**src/rtl/clock_pulse_scheduler.sv**
```systemverilog
// rtl/clock_pulse_scheduler.sv - processor clock-enable scheduler: free-run, halt and counted bursts
// Optional CYCLE_COUNTER_EN adds a 64-bit count of enabled cycles; otherwise cycle_count is tied to 0.
module clock_pulse_scheduler #(
  parameter int PULSE_BITS = 32
) (
  input  logic                  clk,
  input  logic                  reset,
  input  logic                  clk_enable,
  input  logic                  write_pulse,
  input  logic [PULSE_BITS-1:0] num_pulses,
  input  logic                  cycle_count_clear,
  output logic                  proc_clk_en,
  output logic                  busy,
  output logic [PULSE_BITS-1:0] pulses_remaining,
  output logic                  burst_done,
  output logic                  pulse_rejected,
  output logic [63:0]           cycle_count
);

  typedef enum logic [1:0] {RUN, HALT, BURST} state_t;

  state_t                state, state_n;
  logic [PULSE_BITS-1:0] remaining_n;
  logic                  done_n;
  logic                  rejected_n;

  always_ff @(posedge clk) begin
    if (reset) begin
      state            <= RUN;
      pulses_remaining <= '0;
      burst_done       <= 1'b0;
      pulse_rejected   <= 1'b0;
    end else begin
      state            <= state_n;
      pulses_remaining <= remaining_n;
      burst_done       <= done_n;
      pulse_rejected   <= rejected_n;
    end
  end

  always_comb begin
    state_n     = state;
    remaining_n = pulses_remaining;
    done_n      = 1'b0;
    rejected_n  = 1'b0;
    case (state)
      RUN: begin
        rejected_n = write_pulse;
        if (!clk_enable) state_n = HALT;
      end
      HALT: begin
        // A free-run request outranks a burst request arriving in the same cycle.
        if (clk_enable) begin
          state_n    = RUN;
          rejected_n = write_pulse;
        end else if (write_pulse) begin
          if (num_pulses == '0) begin
            done_n = 1'b1;
          end else begin
            state_n     = BURST;
            remaining_n = num_pulses;
          end
        end
      end
      BURST: begin
        rejected_n = write_pulse;
        if (clk_enable) begin
          state_n     = RUN;
          remaining_n = '0;
        end else if (pulses_remaining == PULSE_BITS'(1)) begin
          state_n     = HALT;
          remaining_n = '0;
          done_n      = 1'b1;
        end else begin
          remaining_n = pulses_remaining - PULSE_BITS'(1);
        end
      end
      default: begin
        state_n     = RUN;
        remaining_n = '0;
      end
    endcase
  end

  assign proc_clk_en = (state != HALT);
  assign busy        = (state == BURST);

`ifdef CYCLE_COUNTER_EN
  logic [63:0] count_q;

  always_ff @(posedge clk) begin
    if (reset || cycle_count_clear) begin
      count_q <= '0;
    end else if (proc_clk_en) begin
      count_q <= count_q + 64'd1;
    end
  end

  assign cycle_count = count_q;
`else
  logic unused_clear;

  assign unused_clear = cycle_count_clear;
  assign cycle_count  = '0;
`endif

endmodule
```
**config.mk**
```make
export PLATFORM = asap7
export DESIGN_NAME = clock_pulse_scheduler
export DESIGN_NICKNAME = d
export VERILOG_FILES = /design/src/rtl/clock_pulse_scheduler.sv
export SDC_FILE = /design/constraint.sdc
export NUM_CORES = 1
export LEC_CHECK = 0
export BUFFER_PORTS_ARGS = -buffer_cell BUFx4_ASAP7_75t_R
export CAP_MARGIN = 10
export CORE_MARGIN = 2
export CORE_UTILIZATION = 33
export CORNER = TC
export CTS_CLUSTER_DIAMETER = 5
export CTS_CLUSTER_SIZE = 12
export DETAILED_ROUTE_END_ITERATION = 16
export GPL_TIMING_DRIVEN = 0
export PLACE_DENSITY_LB_ADDON = 0.1
export SLEW_MARGIN = 10
export SYNTH_ARGS = -nofsm -noshare
export SYNTH_HDL_FRONTEND = slang
export SYNTH_SLANG_ARGS = --single-unit
```
**constraint.sdc**
```tcl
# times in ps, capacitances in fF
create_clock -name clk -period 975 [get_ports clk]
set_input_delay 195 -clock clk [delete_from_list [all_inputs] [get_ports clk]]
set_output_delay 195 -clock clk [all_outputs]
set_load 5 [all_outputs]
```
* After elaboration in Yosys (flattened, before gate mapping)
Cells that the tools add are included.
** Word-level totals
- Register bits after elaboration :: 36
- Input bits :: 37
- Output and inout port bits :: 100
- Logic and storage cells :: 43
** Cells by class
- Add/subtract/negate cells :: 1
- Equal/unequal tests :: 11
- Multiplexer cells :: 21
- Bitwise operators :: 1
- Reduce and logical (&&, ||, !) cells :: 5
** Operators by type and width (count)
- $mux W32 :: 5
- $pmux W32 S3 :: 1
- $eq A32 B1 Y1 const B :: 1
- $logic_not A32 Y1 :: 1
- $sub A32 B1 Y32 const B :: 1
- $mux W2 :: 6
- $ne A2 B2 Y1 const B :: 4
- $reduce_and A4 Y1 :: 2
- $mux W1 :: 6
- $ne A3 B3 Y1 const B :: 2
- $pmux W2 S3 :: 1
- $pmux W1 S2 :: 2
- $ne A3 B2 Y1 const B :: 1
- $eq A2 B1 Y1 const B :: 1
- $eq A2 B2 Y1 const B :: 1
- $logic_not A2 Y1 :: 1
- $ne A2 B1 Y1 const B :: 1
- $reduce_or A2 Y1 :: 1
- $not A1 Y1 :: 1

* Longest topological paths before layout
Gate-level depths: netlist (run 1).
- Word-level depth :: 5
- Mapped depth :: 8
- Depth with buffers taken out :: 6

* Worst setup path after synthesis (run 1)
OpenSTA, ideal clock, no wires.
- Path kind :: in2reg
- Start point :: input port num_pulses[27]
- End point :: register pulses_remaining[20]
- Library setup time :: 20.2 ps
- Arrival :: 415.0 ps
- Required time :: 954.8 ps
- Path slack :: 539.7 ps
- Stages on the path :: 7
- Buffers on the path :: 1
- Path through :: OR4x1 > OR5x1 > NOR2x1 > AO21x1 > BUFx2 > AO221x1 > OA211x2
** On the way
- Cells in the longest elaborated chain, start to end :: 3
** RTL lines
- start, declared :: RTL line 10 : input logic [PULSE_BITS-1:0] num_pulses,
- $logic_not A32 Y1 :: RTL line 57 : if (num_pulses == '0) begin
- $ne A2 B2 Y1 (no source line)
- $reduce_and A4 Y1 (no source line)
- end signal, assigned :: RTL line 35 : pulses_remaining <= remaining_n;
- end, declared :: RTL line 14 : output logic [PULSE_BITS-1:0] pulses_remaining,
No other way between the ends.
A chain may end at the register's enable or synchronous reset.

* Final worst setup path (run 1)
- Start point :: register state[0]
- End point :: output port proc_clk_en
** On the way
- Cells in the longest elaborated chain, start to end :: 1
** RTL lines
- start, declared :: RTL line 22 : state_t state, state_n;
- start signal, assigned :: RTL line 34 : state <= state_n;
- $ne A2 B1 Y1 :: RTL line 85 : assign proc_clk_en = (state != HALT);
- end, declared :: RTL line 12 : output logic proc_clk_en,
No other way between the ends.

==> results.ini, run 1 <==
[run_status]
outcome=complete, no violations

[clock_tree]
cts_sinks=36
clockRootBuffer=BUFx4
ctsResizeCount=0
cts_hold_buf=0
clockBufferDepth=2
insertion_delay_ps=57
numCtsBuffers=5
clk_pin_slew_ps=23
postCtsSetupBuffers=0
cts_tree=built
htree_levels=2

[floorplanning]
initial_core_util_pct=33.9
io_pins=137
die_h_um=15.3
rows=41
die_area_um2=233
die_x_um=15.3
core_area_um2=124

[sta]
worst_pin_slew_ps=66.6
fin_setup_tns_ps=0
slew_headroom_pct=79.2
period_needed_ps=437
period_share_pct=44.8
slew_violations=0
final_hold_viol_count=0
timing.fmax_mhz=2290
rsz0062_at_grt=false
skew_ps=4.26
setup_violations=0
postLayoutSetupSlackWorst_ps=538

[route]
drt_iter0_markers=102
drc=0
firstDrtPassIters=4
totalWireLength_um=1300
m2_length_um=482
wl_m4_um=133
vias=3832
postRouteAntennaNets=0
via_per_inst=6.69
wl_per_cell_um=2.28
wl_m3_um=592

[placement]
place_ws_ps=486
portBuffers=71
post-dp-hpwl_um=1080
gp_congestion=0.592

[worst_setup_path]
critical_path_class=reg -> out
crit_chain=INVx1 > AND2x2 > INVx1 > BUFx4
path_max_fanout=8
slowest_stage=DFFHQNx1
cpPeakStageDelay_ps=70
cp_data_arrival_time_ps=242
cpMostUsedCell=INVx1
crit_path_end_kind=output pin
cp-start-kind=register
required_ps=780

[power_and_ir_drop]
pwr-share-comb_pct=46.4
switching_power_uw=54.0
seq_power_share_pct=31.6
ir_worst_vdd_mv=1.13
p_sw_share_pct=33.9
clockPowerShare_pct=22.0
total_leakage_power_uw=0.0573
power.density_nw_per_um2=2880
intPower_uw=105

[finish]
final_common_cell=BUFx2
n_antenna_cell=0
syn2layout_area_growth_pct=32.0
final_cell_mix=81 x BUFx2, 76 x BUFx4, 64 x TIELOx1
drive_gt1_share_pct=57.0
final_net_count=527

[grt]
grt_pass1_wl_um=1920
grt_util_all_layers_pct=6.54
grt_max_degree=12
grt_remaining_overflow=0
grt_pass1_vias=3407

[yosys]
synth.distinct_cells=28
mappedNetlistArea_um2=41.9
ys_seq_area_share_pct=25.0
yosys_warnings=1
syn_inst=349
syn_area_per_cell_um2=0.120
synth_seq_cells=36

[flow_run]
max-cap-violations=0

[min_path]
hold_class=reg -> reg

cells in the mapped netlist:
| library cell | number | share of area, % |
|---|---|---|
| AND3x2 | 2 | 0.49 |
| AO221x1 | 1 | 0.35 |
| AND4x1 | 21 | 5.1 |
| INVx1 | 41 | 4.3 |
| OR3x2 | 1 | 0.24 |
| OR5x1 | 4 | 1.1 |
| AO222x2 | 31 | 13 |
| OA21x2 | 1 | 0.24 |
| BUFx2 | 81 | 14 |
| XNOR2x2 | 29 | 11 |
| NOR2x2 | 1 | 0.35 |
| AND5x1 | 7 | 1.9 |
| AND3x1 | 18 | 3.8 |
| OR3x1 | 2 | 0.42 |
| BUFx3 | 1 | 0.21 |
| AND2x2 | 16 | 3.3 |
| TIELOx1 | 1 | 0.10 |
| DFFHQNx1 | 36 | 25 |
| BUFx6f | 2 | 0.70 |
| NOR3x1 | 2 | 0.76 |
| AO32x1 | 1 | 0.28 |
| OA211x2 | 34 | 9.5 |
| NAND2x1 | 3 | 0.63 |
| AOI21x1 | 1 | 0.28 |
| NOR2x1 | 2 | 0.42 |
| AND4x2 | 2 | 0.56 |
| OR4x1 | 5 | 1.2 |
| AO21x1 | 3 | 0.63 |
final cells by class:
| cell class | count | area (µm²) |
|---|---|---|
| tie | 64 | 2.80 |
| buffer | 84 | 6.28 |
| inverter | 41 | 1.79 |
| sequential | 36 | 10.5 |
| multi-input combinational | 187 | 23.3 |
| clock buffer | 8 | 1.04 |
| timing repair buffer | 71 | 7.25 |
| fill | 681 | 68.4 |
| tap | 82 | 2.39 |
per-stage QoR:
step	total power (µW)	instances	util, %	instance area (µm²)	hold slack (ps)
3_5_place_dp	125	565	43.9	54.3	89.2
5_1_grt	164	573	44.7	55.4	92.9
4_1_cts	159	573	44.7	55.4	89.8
6_report	159	573	44.7	55.4	90.8
2_1_floorplan	112	412	-	44.7	82.8
3_3_place_gp	126	565	43.9	54.3	89.2
worst paths after layout:
kind	start	endpoint	slack (ps)	cells past startpoint
hold / removal	state[0]$_SDFFE_PP0P_	pulse_rejected$_SDFF_PP0_	91	2
hold reg to reg	state[0]$_SDFFE_PP0P_	pulse_rejected$_SDFF_PP0_	91	2
setup / recovery	state[0]$_SDFFE_PP0P_	proc_clk_en	538	4
setup reg to reg	pulses_remaining[1]$_SDFFE_PP0P_	pulses_remaining[19]$_SDFFE_PP0P_	613	6
layer usage:
layer  part of all wire, %  track usage (%)  vias up
M5                     6.9             2.33        2
M2                      37             13.6     1979
M3                      45             12.9      294
M1                       -                -     1455
M4                      10             3.01      100
M6                   0.077           0.0523        2
M7                    0.31            0.198        -
critical path: cells and delay by family (launching register included):
family                 cells  cell delay, ps
buffers and inverters      3              77
flip-flops                 1              70
AND/OR/NAND/NOR            1              37
cell families after synthesis:
kind of cell / synth area share [%]
buffers and inverters: 19.3
AND/OR/NAND/NOR: 20.3
AO/OA/AOI/OAI: 24.2
flip-flops: 25.0
XOR/XNOR: 11.1
other: 0.104
state kept, by name, summed over array words and instances, names as in the netlist:
signal and flops:
pulses_remaining 32, state 2, burst_done 1, pulse_rejected 1
power groups by stage:
stage	Combinational [µW]	Sequential, µW	Clock, µW
6_report	73.9	50.3	35.0
2_1_floorplan	60.0	51.6	0
3_3_place_gp	73.3	52.2	0
3_5_place_dp	73.3	52.2	0
4_1_cts	73.5	50.3	35.4
5_1_grt	76.9	50.6	36.6
Note: power is estimated with default switching activity, not from simulation.
==> run 2: changes to the inputs <==
--- a/config.mk
+++ b/config.mk
@@ -5,6 +5,7 @@
 export SDC_FILE = /design/constraint.sdc
 export NUM_CORES = 1
 export LEC_CHECK = 0
+export ABC_AREA = 1
 export BUFFER_PORTS_ARGS = -buffer_cell BUFx4_ASAP7_75t_R
 export CAP_MARGIN = 10
 export CORE_MARGIN = 2
==> constraint.sdc (replaced) <==
# times in ps, capacitances in fF
create_clock -name clk -period 420 [get_ports clk]
set_input_delay 84 -clock clk [delete_from_list [all_inputs] [get_ports clk]]
set_output_delay 84 -clock clk [all_outputs]
set_load 5 [all_outputs]
==> run 2 against run 1 <==
Net effect: flip-flop and latch count stayed put; setup slack worse by 430 ps; core utilization is 3.0 points lower; worst hold slack worse by 49 ps; largest power group unchanged; clock-buffer cell count is 1 lower; combinational power grew to 5.0 times the previous value.
==> results.ini, run 2 <==
[power_and_ir_drop]
total_leakage_power_uw=0.0644
clockPowerShare_pct=11.6
p_sw_share_pct=48.3
pwr-share-comb_pct=64.8
seq_power_share_pct=23.6
ir_worst_vdd_mv=1.69
power.density_nw_per_um2=8060
switching_power_uw=276
power_uw=570
intPower_uw=295

[sta]
final_hold_viol_count=0
postLayoutSetupSlackWorst_ps=108
slew_headroom_pct=75.6
period_share_pct=74.2
worst_pin_slew_ps=78.1
setup_violations=0
slew_violations=0
rsz0062_at_grt=false
skew_ps=2.99
fin_setup_tns_ps=0
timing.fmax_mhz=3210
period_needed_ps=312
hold_slack_ps=42.1

[yosys]
synth.distinct_cells=25
async_flop_share_pct=0
mappedNetlistArea_um2=57.2
syn_inst=560
synth_comb_area_leader=simple AND/OR/NAND/NOR gates
yosys-top-cells-area=DFFHQNx1 18%, NOR2x1 14%, NAND2x1 12%
synthSimpleGateAreaFrac_pct=40.0
synth_largest_area_cell=DFFHQNx1
syn_area_per_cell_um2=0.102
synth.most_common_cell=NOR2x1
ys_seq_area_share_pct=18.4
synth-xor-area-share_pct=4.77
synth_seq_cells=36
synth-main-ff-cell=DFFHQNx1
synth_fa_ha_area_share_pct=0
yosys_warnings=1
synthTopCellsByCount=92 x NOR2x1, 79 x BUFx2, 77 x NAND2x1, 76 x INVx1, 43 x OAI21x1
synth_top_cell_area_share_pct=18.4
synth_compound_area_share_pct=20.0

[placement]
post-dp-hpwl_um=1360
gp_congestion=0.532
placed_area_um2=70.0
portBuffers=71
place_ws_ps=71.7

[route]
drt_iter0_markers=51
firstDrtPassIters=4
postRouteAntennaNets=0
m2_length_um=607
totalWireLength_um=1570
wl_m4_um=123
vias=4588
wl_per_cell_um=1.97
via_per_inst=5.76
wl_m3_um=745
highest_layer=M6
drc=0

[flow_run]
max-cap-violations=0

[floorplanning]
rows=48
core_area_um2=169
die_h_um=17.2
die_area_um2=295
io_pins=137
die_x_um=17.2
initial_core_util_pct=33.8

[worst_setup_path]
cp_data_arrival_time_ps=357
path_max_fanout=10
crit_path_end_kind=register
cp-start-kind=register
required_ps=465
critical_path_class=reg -> reg

[run_status]
outcome=complete, no violations

[clock_tree]
postCtsSetupBuffers=0
clockBufferDepth=2
ctsResizeCount=0
clockRootBuffer=BUFx4
numCtsBuffers=5
cts_sinks=36
insertion_delay_ps=57
clk_pin_slew_ps=22
cts_tree=built
cts_hold_buf=0
htree_levels=2

[grt]
grt_remaining_overflow=0
grt_pass1_vias=4512
grt_pass1_wl_um=2390
grt_max_degree=11
grt_util_all_layers_pct=6.40

[finish]
final_cell_area_um2=70.7
final_common_cell=NOR2x1
syn2layout_area_growth_pct=23.7
largest-register=pulses_remaining
n_antenna_cell=0
drive_gt1_share_pct=31.4
final_net_count=738
largest_reg_flops=32
reg_top3=pulses_remaining (32), state (2)
final_cell_mix=92 x NOR2x1, 79 x BUFx2, 77 x NAND2x1

[min_path]
hold_class=in -> reg

==> run 2: changes by cell type in the layout (fill, tap and decap cells not counted), moves of 17 or more <==
cell     before  now
XNOR2x2      29    0
INVx1        41   76
OAI21x1       0   43
OA211x2      34    1
XOR2x2        0   17
NOR2x1        2   92
AND4x1       21    0
OR3x1         2   26
AO222x2      31    0
NAND2x1       3   77
AOI21x1       1   32
==> run 2: worst max-delay path, stage by stage (launching register included) <==
cell and delay, ps:
DFFHQNx1 72, NAND2x2 33, NOR2x2 30, NAND2x2 26
NOR2x2 17, NAND2x2 22, NAND2x2 25, BUFx6f 31
OA21x2 26, AOI21x1 11
==> run 2: cells by family after synthesis <==
group,count (synthesis)
simple gates,243
xor+xnor,17
other cells,1
flops,36
buf+inv,161
compound gates,102
==> run 2: power by group through the flow <==
stage               clock, µW  sequential, µW  combinational, µW
finish                   66.2             135                369
global route             72.1             136                388
CTS                      67.8             135                370
detailed placement          0             139                369
global placement            0             139                368
floorplan                   0             137                310
==> run 2: layout make-up <==
class                   instances  area [µm²]
plain buffers                  82        6.08
fillers                       969        98.6
well taps                      96        2.80
inverters                      79        3.51
repair buffers                 71        7.25
clock buffers                   7       0.744
flip-flops and latches         36        10.5
multi-input cells             362        37.1
tie cells                      64        2.80
==> run 2: metrics by stage <==
stage               cells  util, %
finish                797     41.8
global route          797     41.8
CTS                   797     41.8
detailed placement    790     41.3
global placement      790     41.3
floorplan             623        -
==> run 2: metal layers <==
layer | GRT usage, % | up-vias
M1 | - | 1893
M2 | 12.8 | 2361
M3 | 13.1 | 241
M4 | 2.66 | 90
M5 | 2.50 | 3
M6 | 0 | 0
M7 | 0 | -
==> run 2: final timing paths <==
kind | endpoint | startpoint | cells past startpoint | slack [ps]
max | pulses_remaining[5]$_SDFFE_PP0P_ | pulses_remaining[16]$_SDFFE_PP0P_ | 9 | 108
max reg2reg | pulses_remaining[5]$_SDFFE_PP0P_ | pulses_remaining[16]$_SDFFE_PP0P_ | 9 | 108
min reg2reg | pulses_remaining[2]$_SDFFE_PP0P_ | pulses_remaining[2]$_SDFFE_PP0P_ | 3 | 81
min | state[1]$_SDFFE_PP0P_ | reset | 2 | 42
